This run uses the ASAP7 PDK with modified .lib files. The gates' delay, capacitance and power values were changed, so the results differ from those of the original ASAP7. The other PDK files (.lef, .gds, wire RC) are unchanged.

===== config.mk =====
export PLATFORM = asap7
export DESIGN_NAME = multicycle_control
export DESIGN_NICKNAME = d
export VERILOG_FILES = /design/src/rtl/multicycle_control.sv
export SDC_FILE = /design/constraint.sdc
export NUM_CORES = 1
export LEC_CHECK = 0
export ABC_AREA = 0
export BUFFER_PORTS_ARGS = -buffer_cell BUFx2_ASAP7_75t_R
export CAP_MARGIN = 20
export CELL_PAD_IN_SITES_DETAIL_PLACEMENT = 1
export CELL_PAD_IN_SITES_GLOBAL_PLACEMENT = 1
export CORE_ASPECT_RATIO = 0.75
export CORE_MARGIN = 1
export CORE_UTILIZATION = 38
export CORNER = TC
export CTS_CLUSTER_DIAMETER = 15
export DETAILED_ROUTE_END_ITERATION = 10
export HOLD_SLACK_MARGIN = 3.0
export PLACE_DENSITY = 0.75
export SYNTH_ARGS = -nofsm -noshare
export SYNTH_HDL_FRONTEND = slang
export SYNTH_SLANG_ARGS = --single-unit
export TC_NLDM_LIB_FILES = /design/modified/asap7sc7p5t_AO_RVT_TT_nldm_211120.lib /design/modified/asap7sc7p5t_INVBUF_RVT_TT_nldm_220122.lib /design/modified/asap7sc7p5t_OA_RVT_TT_nldm_211120.lib /design/modified/asap7sc7p5t_SIMPLE_RVT_TT_nldm_211120.lib /design/modified/asap7sc7p5t_SEQ_RVT_TT_nldm_220123.lib

===== constraint.sdc =====
# times in ps, capacitances in fF
create_clock -name CLK -period 305 [get_ports CLK]
set_input_delay 45.75 -clock CLK [delete_from_list [all_inputs] [get_ports CLK]]
set_output_delay 45.75 -clock CLK [all_outputs]
set_load 1 [all_outputs]

===== src/rtl/multicycle_control.sv =====
`default_nettype none
// ============================================================================
// Module   : multicycle_control
// Purpose  : FSM sequencer for the multicycle MIPS datapath, with memory-ready
//            handshake, illegal-opcode pulse and retired-instruction counter.
// Revision : 1.0 - initial release
// ============================================================================
module multicycle_control #(
  parameter int CNT_W = 32
) (
  input  logic             CLK,
  input  logic             RST,
  input  logic [5:0]       opcode,
  input  logic             zero,
  input  logic             memReady,
  output logic             PCWrite,
  output logic             PCWriteCond,
  output logic             IorD,
  output logic             MemRead,
  output logic             MemWrite,
  output logic             IRWrite,
  output logic             MemtoReg,
  output logic             RegDst,
  output logic             RegWrite,
  output logic             ALUSrcA,
  output logic [1:0]       ALUSrcB,
  output logic [1:0]       ALUOp,
  output logic [1:0]       PCSource,
  output logic [3:0]       state,
  output logic             illegal,
  output logic [CNT_W-1:0] retired
);

  typedef enum logic [3:0] {
    S_FETCH  = 4'd0,
    S_DECODE = 4'd1,
    S_MEMADR = 4'd2,
    S_MEMRD  = 4'd3,
    S_MEMWB  = 4'd4,
    S_MEMWR  = 4'd5,
    S_EXEC   = 4'd6,
    S_RWB    = 4'd7,
    S_BRANCH = 4'd8,
    S_JUMP   = 4'd9,
    S_ADDIEX = 4'd10,
    S_ADDIWB = 4'd11
  } state_t;

  localparam logic [5:0] c_OP_RTYPE = 6'b000000;
  localparam logic [5:0] c_OP_LW    = 6'b100011;
  localparam logic [5:0] c_OP_SW    = 6'b101011;
  localparam logic [5:0] c_OP_BEQ   = 6'b000100;
  localparam logic [5:0] c_OP_J     = 6'b000010;
  localparam logic [5:0] c_OP_ADDI  = 6'b001000;

  state_t           r_state;
  logic             r_illegal;
  logic [CNT_W-1:0] r_retired;

  state_t           w_next;
  logic             w_op_illegal;
  logic             w_retire;

  // The branch decision is taken in the datapath by gating PCWriteCond with zero.
  logic             w_unused_zero;
  assign w_unused_zero = zero;

  // --------------------------------------------------------------------------
  // Next-state, retire and illegal-opcode decode
  // --------------------------------------------------------------------------
  always_comb begin
    w_next       = S_FETCH;
    w_op_illegal = 1'b0;
    w_retire     = 1'b0;
    case (r_state)
      S_FETCH:  w_next = memReady ? S_DECODE : S_FETCH;
      S_DECODE: begin
        case (opcode)
          c_OP_RTYPE:       w_next = S_EXEC;
          c_OP_LW, c_OP_SW: w_next = S_MEMADR;
          c_OP_BEQ:         w_next = S_BRANCH;
          c_OP_J:           w_next = S_JUMP;
          c_OP_ADDI:        w_next = S_ADDIEX;
          default: begin
            w_next       = S_FETCH;
            w_op_illegal = 1'b1;
          end
        endcase
      end
      S_MEMADR: w_next = (opcode == c_OP_LW) ? S_MEMRD : S_MEMWR;
      S_MEMRD:  w_next = memReady ? S_MEMWB : S_MEMRD;
      S_MEMWB: begin
        w_next   = S_FETCH;
        w_retire = 1'b1;
      end
      S_MEMWR: begin
        w_next   = memReady ? S_FETCH : S_MEMWR;
        w_retire = memReady;
      end
      S_EXEC:   w_next = S_RWB;
      S_ADDIEX: w_next = S_ADDIWB;
      S_RWB, S_BRANCH, S_JUMP, S_ADDIWB: begin
        w_next   = S_FETCH;
        w_retire = 1'b1;
      end
      default:  w_next = S_FETCH;
    endcase
  end

  // --------------------------------------------------------------------------
  // State, illegal pulse and retired counter
  // --------------------------------------------------------------------------
  always_ff @(posedge CLK) begin
    if (RST) begin
      r_state   <= S_FETCH;
      r_illegal <= 1'b0;
      r_retired <= '0;
    end else begin
      r_state   <= w_next;
      r_illegal <= w_op_illegal;
      if (w_retire) begin
        r_retired <= r_retired + CNT_W'(1);
      end
    end
  end

  // --------------------------------------------------------------------------
  // Control outputs, decoded from the registered state
  // --------------------------------------------------------------------------
  always_comb begin
    PCWrite     = 1'b0;
    PCWriteCond = 1'b0;
    IorD        = 1'b0;
    MemRead     = 1'b0;
    MemWrite    = 1'b0;
    IRWrite     = 1'b0;
    MemtoReg    = 1'b0;
    RegDst      = 1'b0;
    RegWrite    = 1'b0;
    ALUSrcA     = 1'b0;
    ALUSrcB     = 2'b00;
    ALUOp       = 2'b00;
    PCSource    = 2'b00;
    case (r_state)
      S_FETCH: begin
        MemRead = 1'b1;
        ALUSrcB = 2'b01;
        IRWrite = memReady;
        PCWrite = memReady;
      end
      S_DECODE: ALUSrcB = 2'b11;
      S_MEMADR, S_ADDIEX: begin
        ALUSrcA = 1'b1;
        ALUSrcB = 2'b10;
      end
      S_MEMRD: begin
        MemRead = 1'b1;
        IorD    = 1'b1;
      end
      S_MEMWB: begin
        RegWrite = 1'b1;
        MemtoReg = 1'b1;
      end
      S_MEMWR: begin
        MemWrite = 1'b1;
        IorD     = 1'b1;
      end
      S_EXEC: begin
        ALUSrcA = 1'b1;
        ALUOp   = 2'b10;
      end
      S_RWB: begin
        RegWrite = 1'b1;
        RegDst   = 1'b1;
      end
      S_BRANCH: begin
        ALUSrcA     = 1'b1;
        ALUOp       = 2'b01;
        PCWriteCond = 1'b1;
        PCSource    = 2'b01;
      end
      S_JUMP: begin
        PCWrite  = 1'b1;
        PCSource = 2'b10;
      end
      S_ADDIWB: RegWrite = 1'b1;
      default: ;
    endcase
    // Reset must never let a write or memory strobe escape, even mid-instruction.
    if (RST) begin
      PCWrite     = 1'b0;
      PCWriteCond = 1'b0;
      MemRead     = 1'b0;
      MemWrite    = 1'b0;
      IRWrite     = 1'b0;
      RegWrite    = 1'b0;
    end
  end

  assign state   = r_state;
  assign illegal = r_illegal;
  assign retired = r_retired;

endmodule
`default_nettype wire


===== asap7_excerpts/config.mk =====
# Some lines of asap7/config.mk
# The design's config.mk overrides what is set with ?=.
export DONT_USE_CELLS          = *x1p*_ASAP7* *xp*_ASAP7*
export DONT_USE_CELLS          += SDF* ICG*
export IO_PLACER_H             ?= M4
export IO_PLACER_V             ?= M5
export PLACE_DENSITY ?= 0.60
export MIN_ROUTING_LAYER       ?= M2
export MIN_CLK_ROUTING_LAYER   ?= M4
export MAX_ROUTING_LAYER       ?= M7

===== asap7_excerpts/tech.lef =====
# Some lines of asap7/lef/asap7_tech_1x_201209.lef
LAYER M2
  TYPE ROUTING ;
  DIRECTION HORIZONTAL ;
  WIDTH 0.018 ;
  PITCH 0.045 0.036 ;
END M2
LAYER M3
  TYPE ROUTING ;
  DIRECTION VERTICAL ;
  PITCH 0.036 ;
  WIDTH 0.018 ;
END M3
LAYER M4
  TYPE ROUTING ;
  DIRECTION HORIZONTAL ;
  PITCH 0.048 ;
  WIDTH 0.024 ;
END M4
LAYER M5
  TYPE ROUTING ;
  DIRECTION VERTICAL ;
  PITCH 0.048 ;
  WIDTH 0.024 ;
END M5
LAYER M6
  TYPE ROUTING ;
  DIRECTION HORIZONTAL ;
  PITCH 0.064 ;
  WIDTH 0.032 ;
END M6
LAYER M7
  TYPE ROUTING ;
  DIRECTION VERTICAL ;
  PITCH 0.064 ;
  WIDTH 0.032 ;
  TYPE ROUTING ;
  DIRECTION VERTICAL ;
END M7
# Some lines of asap7/lef/asap7sc7p5t_28_R_1x_220121a.lef
SITE asap7sc7p5t
  CLASS CORE ;
  SIZE 0.054 BY 0.270 ;
END asap7sc7p5t

===== asap7_excerpts/setRC.tcl =====
# Some lines of asap7/setRC.tcl
# Resistance in kohm and capacitance in fF, per um of wire. Final timing uses extracted values instead.
set_layer_rc -layer M2 -resistance 4.62311E-02 -capacitance 1.84542E-01
set_layer_rc -layer M3 -resistance 3.63251E-02 -capacitance 1.53955E-01
set_layer_rc -layer M4 -resistance 2.03083E-02 -capacitance 1.89434E-01
set_layer_rc -layer M5 -resistance 1.93005E-02 -capacitance 1.71593E-01
set_layer_rc -layer M6 -resistance 1.18619E-02 -capacitance 1.76146E-01
set_layer_rc -layer M7 -resistance 1.25311E-02 -capacitance 1.47030E-01
set_wire_rc -signal -resistance 3.23151E-02 -capacitance 1.73323E-01
set_wire_rc -clock -resistance 5.13971E-02 -capacitance 1.44549E-01

===== asap7_excerpts/modified/cells.lib =====
/* modified .lib: these are not the original PDK's values */
/* An excerpt, not the whole library; the values are the modified ones that the flow read. Cells:
   for some kinds of gate, the type with the most total area after synthesis of run 1. It also
   covers part of the worst setup path after layout of run 1. Some of that path's arcs have their
   delay table, with only the index points near the path's slews and loads. Further tables are
   examples, with their first few index points only. All files have the units and conditions of the
   first. Other cells, attributes and tables are omitted. */
/* /design/modified/asap7sc7p5t_AO_RVT_TT_nldm_211120.lib (modified) */
library (asap7sc7p5t_AO_RVT_TT_nldm_211120) {
  delay_model : table_lookup;
  capacitive_load_unit (1,ff);
  leakage_power_unit : "1pW";
  time_unit : "1ps";
  voltage_unit : "1V";
  input_threshold_pct_fall : 50;
  input_threshold_pct_rise : 50;
  nom_voltage : 0.7;
  output_threshold_pct_fall : 50;
  output_threshold_pct_rise : 50;
  slew_lower_threshold_pct_fall : 10;
  slew_lower_threshold_pct_rise : 10;
  slew_upper_threshold_pct_fall : 90;
  slew_upper_threshold_pct_rise : 90;
  lu_table_template (delay_template_7x7_x1) {
    variable_1 : input_net_transition;
    variable_2 : total_output_net_capacitance;
  }
  cell (AOI21x1_ASAP7_75t_R) {
    area : 0.11664;
    leakage_power () {
      value : 74.9058;
    }
    pin (Y) {
      direction : output;
      function : "(!A1 * !B) + (!A2 * !B)";
      timing () {
        related_pin : "A1";
        timing_sense : negative_unate;
        timing_type : combinational;
        cell_rise (delay_template_7x7_x1) {
          index_1 ("5, 10, 20");
          index_2 ("0.36, 0.72");
          values ( \
            "11.9248, 14.1549", \
            "13.745, 15.9539", \
            "16.4608, 19.12" \
          );
        }
      }
    }
    pin (A1) {
      direction : input;
      capacitance : 0.756514;
    }
    pin (A2) {
      direction : input;
      capacitance : 0.655037;
    }
    pin (B) {
      direction : input;
      capacitance : 0.771372;
    }
  }
}
/* /design/modified/asap7sc7p5t_INVBUF_RVT_TT_nldm_220122.lib (modified) */
library (asap7sc7p5t_INVBUF_RVT_TT_nldm_211120) {
  lu_table_template (delay_template_7x7_x1) {
    variable_1 : input_net_transition;
    variable_2 : total_output_net_capacitance;
  }
  cell (BUFx2_ASAP7_75t_R) {
    area : 0.0729;
    leakage_power () {
      value : 94.1339;
    }
    pin (Y) {
      direction : output;
      function : "A";
    }
    pin (A) {
      direction : input;
      capacitance : 0.507565;
    }
  }
  cell (BUFx6f_ASAP7_75t_R) {
    area : 0.1458;
    pin (Y) {
      direction : output;
      function : "A";
      timing () {
        related_pin : "A";
        timing_sense : positive_unate;
        timing_type : combinational;
        cell_rise (delay_template_7x7_x1) {
          index_1 ("5, 10, 20, 40, 80, 160");
          index_2 ("2.88, 5.76, 11.52");
          values ( \
            "22.0333, 25.6656, 32.0444", \
            "24.6298, 28.2546, 34.6425", \
            "29.5883, 33.1983, 39.5597", \
            "37.0654, 40.7861, 47.2173", \
            "47.261, 51.1562, 57.6993", \
            "60.6381, 64.9527, 71.829" \
          );
        }
      }
    }
    pin (A) {
      direction : input;
      capacitance : 1.14273;
    }
  }
  cell (INVx1_ASAP7_75t_R) {
    area : 0.04374;
    leakage_power () {
      value : 45.5313;
    }
    pin (Y) {
      direction : output;
      function : "!A";
      timing () {
        related_pin : "A";
        timing_sense : negative_unate;
        timing_type : combinational;
        cell_rise (delay_template_7x7_x1) {
          index_1 ("5, 10");
          index_2 ("0.72, 1.44");
          values ( \
            "6.90715, 9.84125", \
            "8.69936, 11.6159" \
          );
        }
      }
    }
    pin (A) {
      direction : input;
      capacitance : 0.582732;
    }
  }
}
/* /design/modified/asap7sc7p5t_OA_RVT_TT_nldm_211120.lib (modified) */
library (asap7sc7p5t_OA_RVT_TT_nldm_211120) {
  lu_table_template (delay_template_7x7_x1) {
    variable_1 : input_net_transition;
    variable_2 : total_output_net_capacitance;
  }
  power_lut_template (power_template_7x7_x1) {
    variable_1 : input_transition_time;
    variable_2 : total_output_net_capacitance;
  }
  cell (OAI21x1_ASAP7_75t_R) {
    area : 0.11664;
    leakage_power () {
      value : 172.305;
    }
    pin (Y) {
      direction : output;
      function : "(!A1 * !A2) + (!B)";
      timing () {
        related_pin : "A1";
        timing_sense : negative_unate;
        timing_type : combinational;
        cell_rise (delay_template_7x7_x1) {
          index_1 ("5, 10");
          index_2 ("0.72, 1.44, 2.88");
          values ( \
            "11.0548, 14.1041, 20.1558", \
            "12.678, 15.7579, 21.8478" \
          );
        }
      }
      internal_power () {
        related_pin : "B";
        when : "(!A1 * A2)";
        rise_power (power_template_7x7_x1) {
          index_1 ("5, 10, 20");
          index_2 ("0.72, 1.44");
          values ( \
            "0.227811, 0.230258", \
            "0.221175, 0.225606", \
            "0.218291, 0.219586" \
          );
        }
      }
    }
    pin (A1) {
      direction : input;
      capacitance : 0.845424;
    }
    pin (A2) {
      direction : input;
      capacitance : 0.723898;
    }
    pin (B) {
      direction : input;
      capacitance : 0.950524;
    }
  }
}
/* /design/modified/asap7sc7p5t_SIMPLE_RVT_TT_nldm_211120.lib (modified) */
library (asap7sc7p5t_SIMPLE_RVT_TT_nldm_211120) {
  lu_table_template (delay_template_7x7_x1) {
    variable_1 : input_net_transition;
    variable_2 : total_output_net_capacitance;
  }
  power_lut_template (power_template_7x7_x1) {
    variable_1 : input_transition_time;
    variable_2 : total_output_net_capacitance;
  }
  cell (AND2x2_ASAP7_75t_R) {
    area : 0.08748;
    pin (Y) {
      direction : output;
      function : "(A * B)";
      timing () {
        related_pin : "B";
        timing_sense : positive_unate;
        timing_type : combinational;
        cell_rise (delay_template_7x7_x1) {
          index_1 ("10, 20, 40");
          index_2 ("1.44, 2.88");
          values ( \
            "24.1983, 28.3445", \
            "27.7036, 31.8192", \
            "33.5634, 37.7797" \
          );
        }
      }
    }
    pin (A) {
      direction : input;
      capacitance : 0.45916;
    }
    pin (B) {
      direction : input;
      capacitance : 0.500006;
    }
  }
  cell (AND3x1_ASAP7_75t_R) {
    area : 0.08748;
    leakage_power () {
      value : 72.5472;
    }
    pin (Y) {
      direction : output;
      function : "(A * B * C)";
      timing () {
        related_pin : "C";
        timing_sense : positive_unate;
        timing_type : combinational;
        cell_rise (delay_template_7x7_x1) {
          index_1 ("10, 20, 40, 80");
          index_2 ("0.72, 1.44");
          values ( \
            "27.9271, 32.2307", \
            "29.9412, 34.2335", \
            "33.2784, 37.6761", \
            "38.3895, 42.8795" \
          );
        }
      }
    }
    pin (A) {
      direction : input;
      capacitance : 0.560267;
    }
    pin (B) {
      direction : input;
      capacitance : 0.525364;
    }
    pin (C) {
      direction : input;
      capacitance : 0.524675;
    }
  }
  cell (NAND2x1_ASAP7_75t_R) {
    area : 0.08748;
    leakage_power () {
      value : 104.921;
    }
    pin (Y) {
      direction : output;
      function : "(!A) + (!B)";
      timing () {
        related_pin : "A";
        timing_sense : negative_unate;
        timing_type : combinational;
        cell_rise (delay_template_7x7_x1) {
          index_1 ("5, 10, 20");
          index_2 ("0.72, 1.44, 2.88");
          values ( \
            "15.0468, 19.3449, 27.7281", \
            "17.5341, 21.9733, 30.3285", \
            "22.8385, 27.194, 35.6527" \
          );
        }
      }
    }
    pin (A) {
      direction : input;
      capacitance : 0.653521;
    }
    pin (B) {
      direction : input;
      capacitance : 0.653618;
    }
  }
  cell (NOR2x1_ASAP7_75t_R) {
    area : 0.08748;
    leakage_power () {
      value : 52.5202;
    }
    pin (Y) {
      direction : output;
      function : "(!A * !B)";
      timing () {
        related_pin : "A";
        timing_sense : negative_unate;
        timing_type : combinational;
        cell_rise (delay_template_7x7_x1) {
          index_1 ("5, 10");
          index_2 ("0.72, 1.44, 2.88");
          values ( \
            "7.88173, 10.2644, 14.9582", \
            "9.15863, 11.5601, 16.2783" \
          );
        }
      }
    }
    pin (A) {
      direction : input;
      capacitance : 0.660898;
    }
    pin (B) {
      direction : input;
      capacitance : 0.671339;
    }
  }
  cell (OR3x1_ASAP7_75t_R) {
    area : 0.08748;
    leakage_power () {
      value : 111.629;
    }
    pin (Y) {
      direction : output;
      function : "(A) + (B) + (C)";
      timing () {
        related_pin : "A";
        timing_sense : positive_unate;
        timing_type : combinational;
        cell_rise (delay_template_7x7_x1) {
          index_1 ("5, 10, 20");
          index_2 ("0.72, 1.44");
          values ( \
            "11.8412, 14.5648", \
            "13.3326, 16.0511", \
            "15.8913, 18.6164" \
          );
        }
      }
      internal_power () {
        related_pin : "C";
        rise_power (power_template_7x7_x1) {
          index_1 ("5, 10, 20");
          index_2 ("0.72, 1.44, 2.88");
          values ( \
            "0.0811427, 0.0845376, 0.0874667", \
            "0.0781509, 0.0814828, 0.0849433", \
            "0.0750369, 0.0776422, 0.0804894" \
          );
        }
      }
    }
    pin (A) {
      direction : input;
      capacitance : 0.508698;
    }
    pin (B) {
      direction : input;
      capacitance : 0.475633;
    }
    pin (C) {
      direction : input;
      capacitance : 0.475879;
    }
  }
  cell (XNOR2x2_ASAP7_75t_R) {
    area : 0.16038;
    leakage_power () {
      value : 267.287;
    }
    pin (Y) {
      direction : output;
      function : "(A * B) + (!A * !B)";
      timing () {
        related_pin : "A";
        timing_sense : positive_unate;
        timing_type : combinational;
        when : "B";
        cell_rise (delay_template_7x7_x1) {
          index_1 ("5, 10");
          index_2 ("1.44, 2.88");
          values ( \
            "18.769, 21.9366", \
            "19.7586, 22.9258" \
          );
        }
      }
    }
    pin (A) {
      direction : input;
      capacitance : 0.661405;
    }
    pin (B) {
      direction : input;
      capacitance : 0.639437;
    }
  }
}
/* /design/modified/asap7sc7p5t_SEQ_RVT_TT_nldm_220123.lib (modified) */
library (asap7sc7p5t_SEQ_RVT_TT_nldm_220123) {
  lu_table_template (delay_template_7x7) {
    variable_1 : input_net_transition;
    variable_2 : total_output_net_capacitance;
  }
  power_lut_template (passive_power_template_7x1) {
    variable_1 : input_transition_time;
  }
  cell (DFFHQNx1_ASAP7_75t_R) {
    area : 0.2916;
    leakage_power () {
      value : 248.116;
    }
    pin (QN) {
      direction : output;
      function : "IQN";
      timing () {
        related_pin : "CLK";
        timing_sense : non_unate;
        timing_type : rising_edge;
        cell_rise (delay_template_7x7) {
          index_1 ("10, 20, 40");
          index_2 ("1.44, 2.88, 5.76, 11.52");
          values ( \
            "55.0944, 63.2706, 76.9756, 101.319", \
            "58.4519, 66.6272, 80.3333, 104.677", \
            "64.017, 72.1982, 85.8998, 110.257" \
          );
        }
      }
    }
    pin (CLK) {
      direction : input;
      capacitance : 0.313326;
      internal_power () {
        when : "(!D * !QN)";
        fall_power (passive_power_template_7x1) {
          index_1 ("5, 10");
          values ( \
            "0.487761, 0.484844" \
          );
        }
      }
    }
    pin (D) {
      direction : input;
      capacitance : 0.368823;
    }
    ff (IQN,IQNN) {
      clocked_on : "CLK";
      next_state : "!D";
    }
  }
}

The following results are with the modified .lib, not the original.
# Use of the excerpt's cells after synthesis of run 1
[synth_cells_by_type]
columns = ["cell", "count", "area_um2"]
rows = [
  ["DFFHQNx1", 37, 10.789],
  ["OR3x1", 30, 2.624],
  ["OAI21x1", 19, 2.216],
  ["AND3x1", 21, 1.837],
  ["INVx1", 40, 1.750],
  ["AND2x2", 18, 1.575],
  ["BUFx2", 18, 1.312],
  ["AOI21x1", 10, 1.166],
  ["XNOR2x2", 7, 1.123],
  ["BUFx6f", 5, 0.729],
  ["NAND2x1", 8, 0.700],
  ["NOR2x1", 6, 0.525],
  ["other types (20)", 82, 8.763],
  ["all cells", 301, 35.109],
]

# Worst setup path after layout of run 1, arc by arc
# Extracted parasitics: loads include the wires, and delays are computed at the effective capacitance, not at the whole load.
[layout_launch]
path_type = "reg2out"
launch_clk_at_ps = 80.7
[layout_arcs]
columns = ["cell", "arc", "edge_in_out", "input_wire_delay_ps", "in_slew_ps", "fanout", "output_load_fF", "cell_delay_ps"]
rows = [
  ["DFFHQNx1", "CLK->QN", "rise->rise", 0.0, 27.1, 3, 3.63, 72.0],
  ["BUFx6f", "A->Y", "rise->rise", 0.3, 45.6, 6, 5.02, 40.8],
  ["AND3x1", "C->Y", "rise->rise", 1.5, 20.5, 2, 1.35, 33.7],
  ["AND3x1", "C->Y", "rise->rise", 0.1, 20.9, 2, 1.33, 33.7],
  ["AND2x2", "B->Y", "rise->rise", 0.1, 20.8, 1, 1.42, 27.8],
  ["BUFx6f", "A->Y", "rise->rise", 0.1, 14.8, 1, 1.66, 25.4],
]
[layout_capture]
arrival_ps = 316.5
required_time_ps = 259.2
setup_slack_ps = -57.3

The following results are with the modified .lib, not the original.
==> results.yml, run 1 <==
outcome:
  status: "complete, but fails checks"
  violations: "negative setup slack"
global_routing:
  grt_start_max_net_pins: 18
  globalRouteOverflowTotal: 0
  grt_usage_pct: 7.76
  first_global_vias: 2895
  grt_first_pass_wirelength_um: 1380
synth:
  synth_cell_types: 32
  synth-seq-cells: 37
  synth_top_area_cell: "DFFHQNx1"
  synth_commonest_cells: "INVx1 (40), DFFHQNx1 (37), OR3x1 (30), AND3x1 (21), OAI21x1 (19)"
  synth_warnings: 1
  syn-cell-area_um2: 35.1
  ys_seq_area_share_pct: 30.7
  async_flop_share_pct: 0
  synth_cells: 301
  yosys.area.top_type_share_pct: 30.7
  synth.top_cells.by_area: "DFFHQNx1 (31%), OR3x1 (7.5%), OAI21x1 (6.3%)"
  avgSynthCellArea_um2: 0.117
  synth.most_common_cell: "INVx1"
  synthFlopType: "DFFHQNx1"
  synth_nets: 311
critical_path:
  crit_path_start: "state[2]$_SDFF_PP0_"
  reg2reg_from: "state[1]$_SDFF_PP0_"
  end_kind: "output pin"
  path_max_fanout: 6
  worstSetupStartpointType: "flop"
  critPathRequiredTime_ps: 259
  path_class: "flop to output pin"
  worst_ep_arrival_time_ps: 317
sta:
  fin_worst_skew_ps: 4.21
  period_share_pct: 119
  worst_pin_slew_ps: 72.1
  rsz0062_at_grt: "true"
  period_minus_slack_ps: 362
  setup-violations-final: 47
  whs_ps: 21.5
  setup_slack_ps: -57.3
  max_slew_margin_pct: 77.5
  maxSlewViolCount: 0
  hold_viol: 0
  fmax_mhz: 2760
floorplanning:
  start_util_pct: 39.2
  placementRows: 30
  core_area_um2: 89.7
  dieArea_um2: 135
  dieWidth_um: 13.1
  die_h_um: 10.3
  io-pin-count: 63
detailed_routing:
  vias: 3008
  postRouteAntennaNets: 0
  wl_per_cell_um: 2.00
  vias_per_cell: 6.70
  drc_errors: 0
  drtPass1Iterations: 3
  wirelength_um: 898
  drtIter0Drc: 18
place:
  placed_cell_area_um2: 41.0
  routabilityCongestion: 0.540
  port_buffers: 61
  dp_hpwl_um: 623
power_and_ir_drop:
  pwr-share-comb_pct: 12.1
  power_leakage_nw: 47.4
  seqPwrFrac_pct: 52.0
  irDropWorstVdd_v: 0.00294
  p_switching_w: 0.0000504
  p_int_w: 0.000184
  pwr-share-clk_pct: 35.9
  switching_share_pct: 21.4
  powerDensity_nw_per_um2: 5090
layout:
  final_area_um2: 46.1
  antenna-diode-count: 0
  layout-drive-gt1-share_pct: 46.8
  nets: 398
  syn_to_final_growth_pct: 31.4
cts:
  cts.clk_slew.worst_paths_ps: 29
  clock-sinks: 37
  clk_latency_ps: 82
  cts_tree: "done"
  cts_buffers: 5
  clockBufferDepth: 2
  h-tree-depth: 2
  root_buffer: "BUFx4"
job:
  maxCapViolations: 0
hold_path:
  hp-class: "primary input to flop"
  min_from: "RST"
[registers in the layout (all words and copies together) (netlist names)]
name,cells
retired,32
state,4
illegal,1
[cells in the final DEF, fill, tap and decap left out, types with 2 or more instances in the layout]
| cell type | instances |
|---|---|
| INVx1 | 39 |
| XOR2x2 | 2 |
| OR3x1 | 27 |
| BUFx6f | 22 |
| BUFx4 | 5 |
| BUFx2 | 46 |
| AND3x1 | 20 |
| AND2x4 | 4 |
| DFFHQNx1 | 37 |
| AND4x1 | 2 |
| INVx2 | 2 |
| XNOR2x2 | 7 |
| OR4x1 | 16 |
| INVx3 | 2 |
| NOR2x1 | 5 |
| AND2x2 | 14 |
| OA211x2 | 4 |
| BUFx4f | 2 |
| AND5x1 | 2 |
| NAND2x1 | 7 |
| OA21x2 | 17 |
| NOR3x1 | 3 |
| BUFx3 | 36 |
| OAI21x1 | 19 |
| OR5x1 | 9 |
| OR2x2 | 7 |
| BUFx12f | 2 |
| AO21x1 | 8 |
| OR3x2 | 5 |
| AOI21x1 | 10 |
[through the flow]
| step | setup slack, ps | setup TNS, ps | cells | util, % | power (W) |
|---|---|---|---|---|---|
| floorplan | -3.97 | -6.68 | 301 | - | 0.000142 |
| global placement | 0.778 | 0 | 418 | 45.7 | 0.000148 |
| detailed placement | -2.38 | -4.72 | 418 | 45.7 | 0.000148 |
| CTS | -55.6 | -801 | 444 | 50.2 | 0.000234 |
| global route | -68.4 | -1561 | 449 | 51.4 | 0.000241 |
| finish | -57.3 | -1108 | 449 | 51.4 | 0.000235 |
[per-layer routing]
layer	global-route usage (%)	wire length, µm	vias up
M1	-	-	1207
M7	0	0	-
M2	18.1	367	1632
M4	3.14	84	27
M3	14.9	427	142
M6	0	0	0
M5	1.69	18	0
[power groups by stage]
stage / Clock [W] / Sequential [W] / Combinational, W
6_report: 0.0000842 / 0.000122 / 0.0000285
4_1_cts: 0.0000854 / 0.000122 / 0.0000261
2_1_floorplan: 0 / 0.000127 / 0.0000146
3_5_place_dp: 0 / 0.000127 / 0.0000209
5_1_grt: 0.0000894 / 0.000122 / 0.0000297
3_3_place_gp: 0 / 0.000127 / 0.0000208
[critical path, cell delays in order (launching register included)]
cell      delay (ps)
DFFHQNx1          72
BUFx6f            41
AND3x1            34
AND3x1            34
AND2x2            28
BUFx6f            25
[logic make-up (layout without fill, tap and decap cells)]
family / count (synthesis) / after routing / share of synthesized area, %
xor gates and xnor gates: 9 / 9 / 4.11
and+or+nand+nor: 124 / 125 / 33.3
buffers and inverters: 69 / 156 / 12.2
AOI/OAI and AO/OA: 62 / 62 / 19.7
DFF: 37 / 37 / 30.7
[what timing repair did]
item	4_1_cts	5_1_grt
gates cloned	1	2
endpoints found under the setup margin	16	49
setup buffers	16	3
pin swaps	27	8
gates resized for setup	51	16
hold endpoints to repair	1	0
hold buffers	1	0
[path summary, 6_finish.rpt]
check	depth (start not counted)	slack, ps	endpoint
min	3	21	retired[29]$_SDFFE_PP0P_
max	5	-57	IRWrite
max reg2reg	8	-34	retired[3]$_SDFFE_PP0P_
min reg2reg	2	72	retired[31]$_SDFFE_PP0P_
[area by class of cell]
cell class              count  area (µm²)
fillers                   673        43.5
clock buffers               8       0.816
flip-flops and latches     37        10.8
repair buffers            105        10.2
well taps                  60        1.75
inverters                  43        1.97
multi-input cells         196        20.6
(Power assumes the default switching activity.)
==> run 2: changes to the inputs <==
--- a/config.mk
+++ b/config.mk
@@ -18,7 +18,9 @@
 export DETAILED_ROUTE_END_ITERATION = 10
 export HOLD_SLACK_MARGIN = 3.0
 export PLACE_DENSITY = 0.75
+export SLEW_MARGIN = 20
 export SYNTH_ARGS = -nofsm -noshare
 export SYNTH_HDL_FRONTEND = slang
 export SYNTH_SLANG_ARGS = --single-unit
 export TC_NLDM_LIB_FILES = /design/modified/asap7sc7p5t_AO_RVT_TT_nldm_211120.lib /design/modified/asap7sc7p5t_INVBUF_RVT_TT_nldm_220122.lib /design/modified/asap7sc7p5t_OA_RVT_TT_nldm_211120.lib /design/modified/asap7sc7p5t_SIMPLE_RVT_TT_nldm_211120.lib /design/modified/asap7sc7p5t_SEQ_RVT_TT_nldm_220123.lib
+export TNS_END_PERCENT = 30
The following results are with the modified .lib, not the original.
==> results.yml, run 2 (synthesis gave the netlist of run 1 again) <==
sta:
  period_share_pct: 118
  setup-violations-final: 44
  max_slew_margin_pct: 74.3
  rsz0062_at_grt: "true"
  worst_pin_slew_ps: 82.2
  hold_viol: 0
  whs_ps: 9.72
  fmax_mhz: 2790
  fin_tns_setup_ps: -930
  setup_slack_ps: -54.0
  maxSlewViolCount: 0
  fin_worst_skew_ps: 4.76
  period_minus_slack_ps: 359
cts:
  cts.clk_slew.worst_paths_ps: 29
  cts_buffers: 5
  clk_latency_ps: 83
  clockBufferDepth: 2
  clock-sinks: 37
  cts_tree: "done"
  root_buffer: "BUFx4"
  h-tree-depth: 2
layout:
  layout_common_cells: "BUFx2 (51), BUFx3 (41), INVx1 (39)"
  final_cells: 446
  fin_util_pct: 50.1
  largest_reg_flops: 32
  layout-drive-gt1-share_pct: 46.1
  nets: 395
  fillers: 663
  syn_to_final_growth_pct: 28.0
  antenna-diode-count: 0
  mostFrequentLayoutCell: "BUFx2"
power_and_ir_drop:
  switching_share_pct: 21.0
  power_leakage_nw: 45.2
  seqPwrFrac_pct: 50.5
  irDropWorstVdd_v: 0.00301
  p_switching_w: 0.0000507
  p_int_w: 0.000191
  powerDensity_nw_per_um2: 5380
  pwr-share-comb_pct: 10.3
  pwr-share-clk_pct: 39.2
hold_path:
  hp-class: "primary input to flop"
critical_path:
  worstSetupStartpointType: "flop"
  path_max_fanout: 6
  path_class: "flop to output pin"
  slowest_stage: "DFFHQNx1"
  slowest_delay_ps: 71
  critPathRequiredTime_ps: 259
  worst_ep_arrival_time_ps: 313
  cp_cell_sequence: "BUFx6f > BUFx3 > AND3x1 > OA21x2 > BUFx2"
  end_kind: "output pin"
  rrSetupSlack_ps: -31
outcome:
  status: "complete, but fails checks"
  violations: "negative setup slack"
global_routing:
  grt_usage_pct: 7.62
  first_global_vias: 2889
  globalRouteOverflowTotal: 0
  grt_start_max_net_pins: 22
  grt_first_pass_wirelength_um: 1360
floorplanning:
  placementRows: 30
  die_h_um: 10.3
  dieWidth_um: 13.1
  start_util_pct: 39.2
  dieArea_um2: 135
  core_area_um2: 89.7
  io-pin-count: 63
place:
  place_ws_ps: -2.79
  port_buffers: 61
  dp_cells: 420
  dp_hpwl_um: 630
  routabilityCongestion: 0.526
detailed_routing:
  drtIter0Drc: 31
  wirelength_um: 851
  top_layer_used: "M5"
  m4WireLength_um: 78
  vias: 2955
  route.m3.wl_um: 379
  wl_per_cell_um: 1.91
  vias_per_cell: 6.63
  m2_length_um: 369
  postRouteAntennaNets: 0
  drtPass1Iterations: 3
  drc_errors: 0
job:
  maxCapViolations: 0
==> run 2: cell count changes in the layout (fill, tap and decap cells not counted), moves of 2 or more <==
cell    delta
BUFx6f    -11
BUFx3      +5
BUFx2      +5
BUFx4f     -2
==> run 2: final timing paths <==
path,to,start,depth (start not counted)
min reg2reg,retired[31]$_SDFFE_PP0P_,retired[31]$_SDFFE_PP0P_,2
max,ALUSrcB[1],state[3]$_SDFF_PP0_,5
max reg2reg,retired[1]$_SDFFE_PP0P_,state[2]$_SDFF_PP0_,8
min,retired[29]$_SDFFE_PP0P_,RST,3
==> run 2: layout make-up <==
class / instances / area (µm²) / area share, %
Inverter: 43 / 1.97 / 4.38
Tap cell: 60 / 1.75 / 3.89
Timing Repair Buffer: 103 / 9.10 / 20.2
Clock buffer: 8 / 0.904 / 2.01
Multi-Input combinational cell: 195 / 20.4 / 45.5
Sequential cell: 37 / 10.8 / 24.0
==> run 2: power groups by stage <==
stage | Sequential (W) | Combinational [W] | Clock (W)
2_1_floorplan | 0.000127 | 0.0000146 | 0
5_1_grt | 0.000122 | 0.0000261 | 0.000101
4_1_cts | 0.000122 | 0.0000226 | 0.0000960
6_report | 0.000122 | 0.0000249 | 0.0000948
3_5_place_dp | 0.000127 | 0.0000214 | 0
3_3_place_gp | 0.000127 | 0.0000213 | 0
==> run 2: metal layers <==
layer  GRT usage (%)  vias up
M6                 0        0
M7                 0        -
M1                 -     1199
M3              13.2      145
M5              2.11        0
M4              3.62       27
M2              18.6     1584
==> run 2: stage by stage <==
| step | power, W | instance area, µm² |
|---|---|---|
| floorplan | 0.000142 | 35.1 |
| global placement | 0.000149 | 41.2 |
| detailed placement | 0.000149 | 41.2 |
| CTS | 0.000241 | 43.5 |
| global route | 0.000249 | 44.9 |
| finish | 0.000242 | 44.9 |
==> run 2: timing repair <==
action | in CTS | in global routing
endpoints found under the hold margin | 1 | 0
gates cloned | 0 | 0
hold buffers | 1 | 0
setup buffers | 8 | 9
pin swaps | 20 | 12
setup endpoints to repair | 22 | 49
gates resized for setup | 22 | 15
==> run 2: worst max-delay path: cells and delay by family (launching register included) <==
kind	cells	cell delay (ps)
compound gates	1	25
flops	1	71
simple gates	1	33
buf+inv	3	102
==> run 3: changes to the inputs <==
--- a/config.mk
+++ b/config.mk
@@ -18,6 +18,8 @@
 export DETAILED_ROUTE_END_ITERATION = 10
 export HOLD_SLACK_MARGIN = 3.0
 export PLACE_DENSITY = 0.75
+export SKIP_CTS_REPAIR_TIMING = 1
+export SKIP_LAST_GASP = 1
 export SLEW_MARGIN = 20
 export SYNTH_ARGS = -nofsm -noshare
 export SYNTH_HDL_FRONTEND = slang
The following results are with the modified .lib, not the original.
==> results.yml, run 3 (synthesis gave the netlist of run 1 again) <==
layout:
  layout_common_cells: "BUFx2 (61), INVx1 (39), DFFHQNx1 (37)"
  fin_util_pct: 49.0
  layout-drive-gt1-share_pct: 44.4
  nets: 390
  final_cells: 441
  syn_to_final_growth_pct: 25.0
  fillers: 665
  antenna-diode-count: 0
  mostFrequentLayoutCell: "BUFx2"
  largest_reg_flops: 32
cts:
  cts.clk_slew.worst_paths_ps: 29
  clk_latency_ps: 83
  cts_buffers: 5
  clockBufferDepth: 2
  root_buffer: "BUFx4"
  h-tree-depth: 2
  cts_tree: "done"
  clock-sinks: 37
power_and_ir_drop:
  p_switching_w: 0.0000502
  p_int_w: 0.000191
  finalPower_w: 0.000241
  irDropWorstVdd_v: 0.00323
  switching_share_pct: 20.8
  pwr-share-comb_pct: 10.1
  pwr-share-clk_pct: 39.2
  seqPwrFrac_pct: 50.7
  power_leakage_nw: 42.9
  powerDensity_nw_per_um2: 5480
place:
  dp_cells: 420
  port_buffers: 61
  dp_hpwl_um: 630
  place_ws_ps: -2.79
  routabilityCongestion: 0.526
detailed_routing:
  vias: 2950
  wl_per_cell_um: 1.92
  postRouteAntennaNets: 0
  drc_errors: 0
  drtPass1Iterations: 4
  drtIter0Drc: 27
  vias_per_cell: 6.69
  wirelength_um: 845
floorplanning:
  placementRows: 30
  dieWidth_um: 13.1
  core_area_um2: 89.7
  dieArea_um2: 135
  start_util_pct: 39.2
  die_h_um: 10.3
  io-pin-count: 63
critical_path:
  end_kind: "output pin"
  slowest_stage: "DFFHQNx1"
  slowest_delay_ps: 76
  worst_ep_arrival_time_ps: 324
  worstSetupStartpointType: "flop"
  critPathRequiredTime_ps: 259
  path_class: "flop to output pin"
  path_common_cell: "AND2x2"
  path_max_fanout: 7
  cp_cell_sequence: "BUFx6f > AND2x2 > AND3x1 > AND2x2 > BUFx2"
outcome:
  status: "complete, but fails checks"
  violations: "negative setup slack"
global_routing:
  grt_first_pass_wirelength_um: 1310
  first_global_vias: 2833
  grt_start_max_net_pins: 22
  grt_usage_pct: 7.38
  globalRouteOverflowTotal: 0
sta:
  setup_slack_ps: -64.7
  hold_viol: 0
  whs_ps: 9.78
  setup-violations-final: 26
  max_slew_margin_pct: 70.3
  fmax_mhz: 2700
  period_minus_slack_ps: 370
  rsz0062_at_grt: "true"
  period_share_pct: 121
  fin_worst_skew_ps: 4.60
  worst_pin_slew_ps: 95.0
  maxSlewViolCount: 0
hold_path:
  hp-class: "primary input to flop"
job:
  maxCapViolations: 0
## run 3: cell count changes in the layout (fill, tap and decap cells not counted)
cell / previous run / this run
BUFx3: 41 / 32
BUFx6f: 11 / 5
NAND2x1: 7 / 8
OR3x1: 27 / 30
OR3x2: 4 / 1
BUFx2: 51 / 61
NAND2x2: 1 / 0
## run 3: critical path, delay by kind of cell, from the launching register on
| family | cells | cell delay, ps |
|---|---|---|
| AND/OR/NAND/NOR | 3 | 92 |
| buffers and inverters | 2 | 72 |
| flip-flops | 1 | 76 |
## run 3: stage by stage
stage / setup TNS [ps] / cell area, µm²
after CTS: -882 / 42.1
after global placement: 0 / 41.2
after detailed placement: -8.13 / 41.2
after floorplan: -10.6 / 35.1
after global routing: -1075 / 43.9
final: -793 / 43.9
## run 3: final timing paths
path	from	to	slack, ps	cells past startpoint
max	state[2]$_SDFF_PP0_	PCWriteCond	-65	5
min	RST	retired[29]$_SDFFE_PP0P_	10	3
max reg2reg	state[2]$_SDFF_PP0_	retired[22]$_SDFFE_PP0P_	-9	5
min reg2reg	retired[31]$_SDFFE_PP0P_	retired[31]$_SDFFE_PP0P_	73	2
## run 3: area by class of cell
| cell class | instances | area, µm² | area share [%] |
|---|---|---|---|
| multi-input combinational | 195 | 20.3 | 46.3 |
| tap | 60 | 1.75 | 3.99 |
| timing repair buffer | 98 | 8.16 | 18.6 |
| inverter | 43 | 1.97 | 4.48 |
| sequential | 37 | 10.8 | 24.6 |
| clock buffer | 8 | 0.904 | 2.06 |
## run 3: layer usage
layer / wire (µm) / up-vias / global-route usage (%)
M1: - / 1189 / -
M2: 368 / 1597 / 18.0
M4: 76 / 28 / 3.53
M5: 22 / 0 / 2.05
M7: 0 / - / 0
M6: 0 / 0 / 0
M3: 377 / 136 / 12.8
## run 3: power groups by stage
| stage | registers, W | clock network (W) | logic, W |
|---|---|---|---|
| final | 0.000122 | 0.0000944 | 0.0000243 |
| after global routing | 0.000122 | 0.000101 | 0.0000254 |
| after CTS | 0.000122 | 0.0000960 | 0.0000215 |
| after detailed placement | 0.000127 | 0 | 0.0000214 |
| after global placement | 0.000127 | 0 | 0.0000213 |
| after floorplan | 0.000127 | 0 | 0.0000146 |
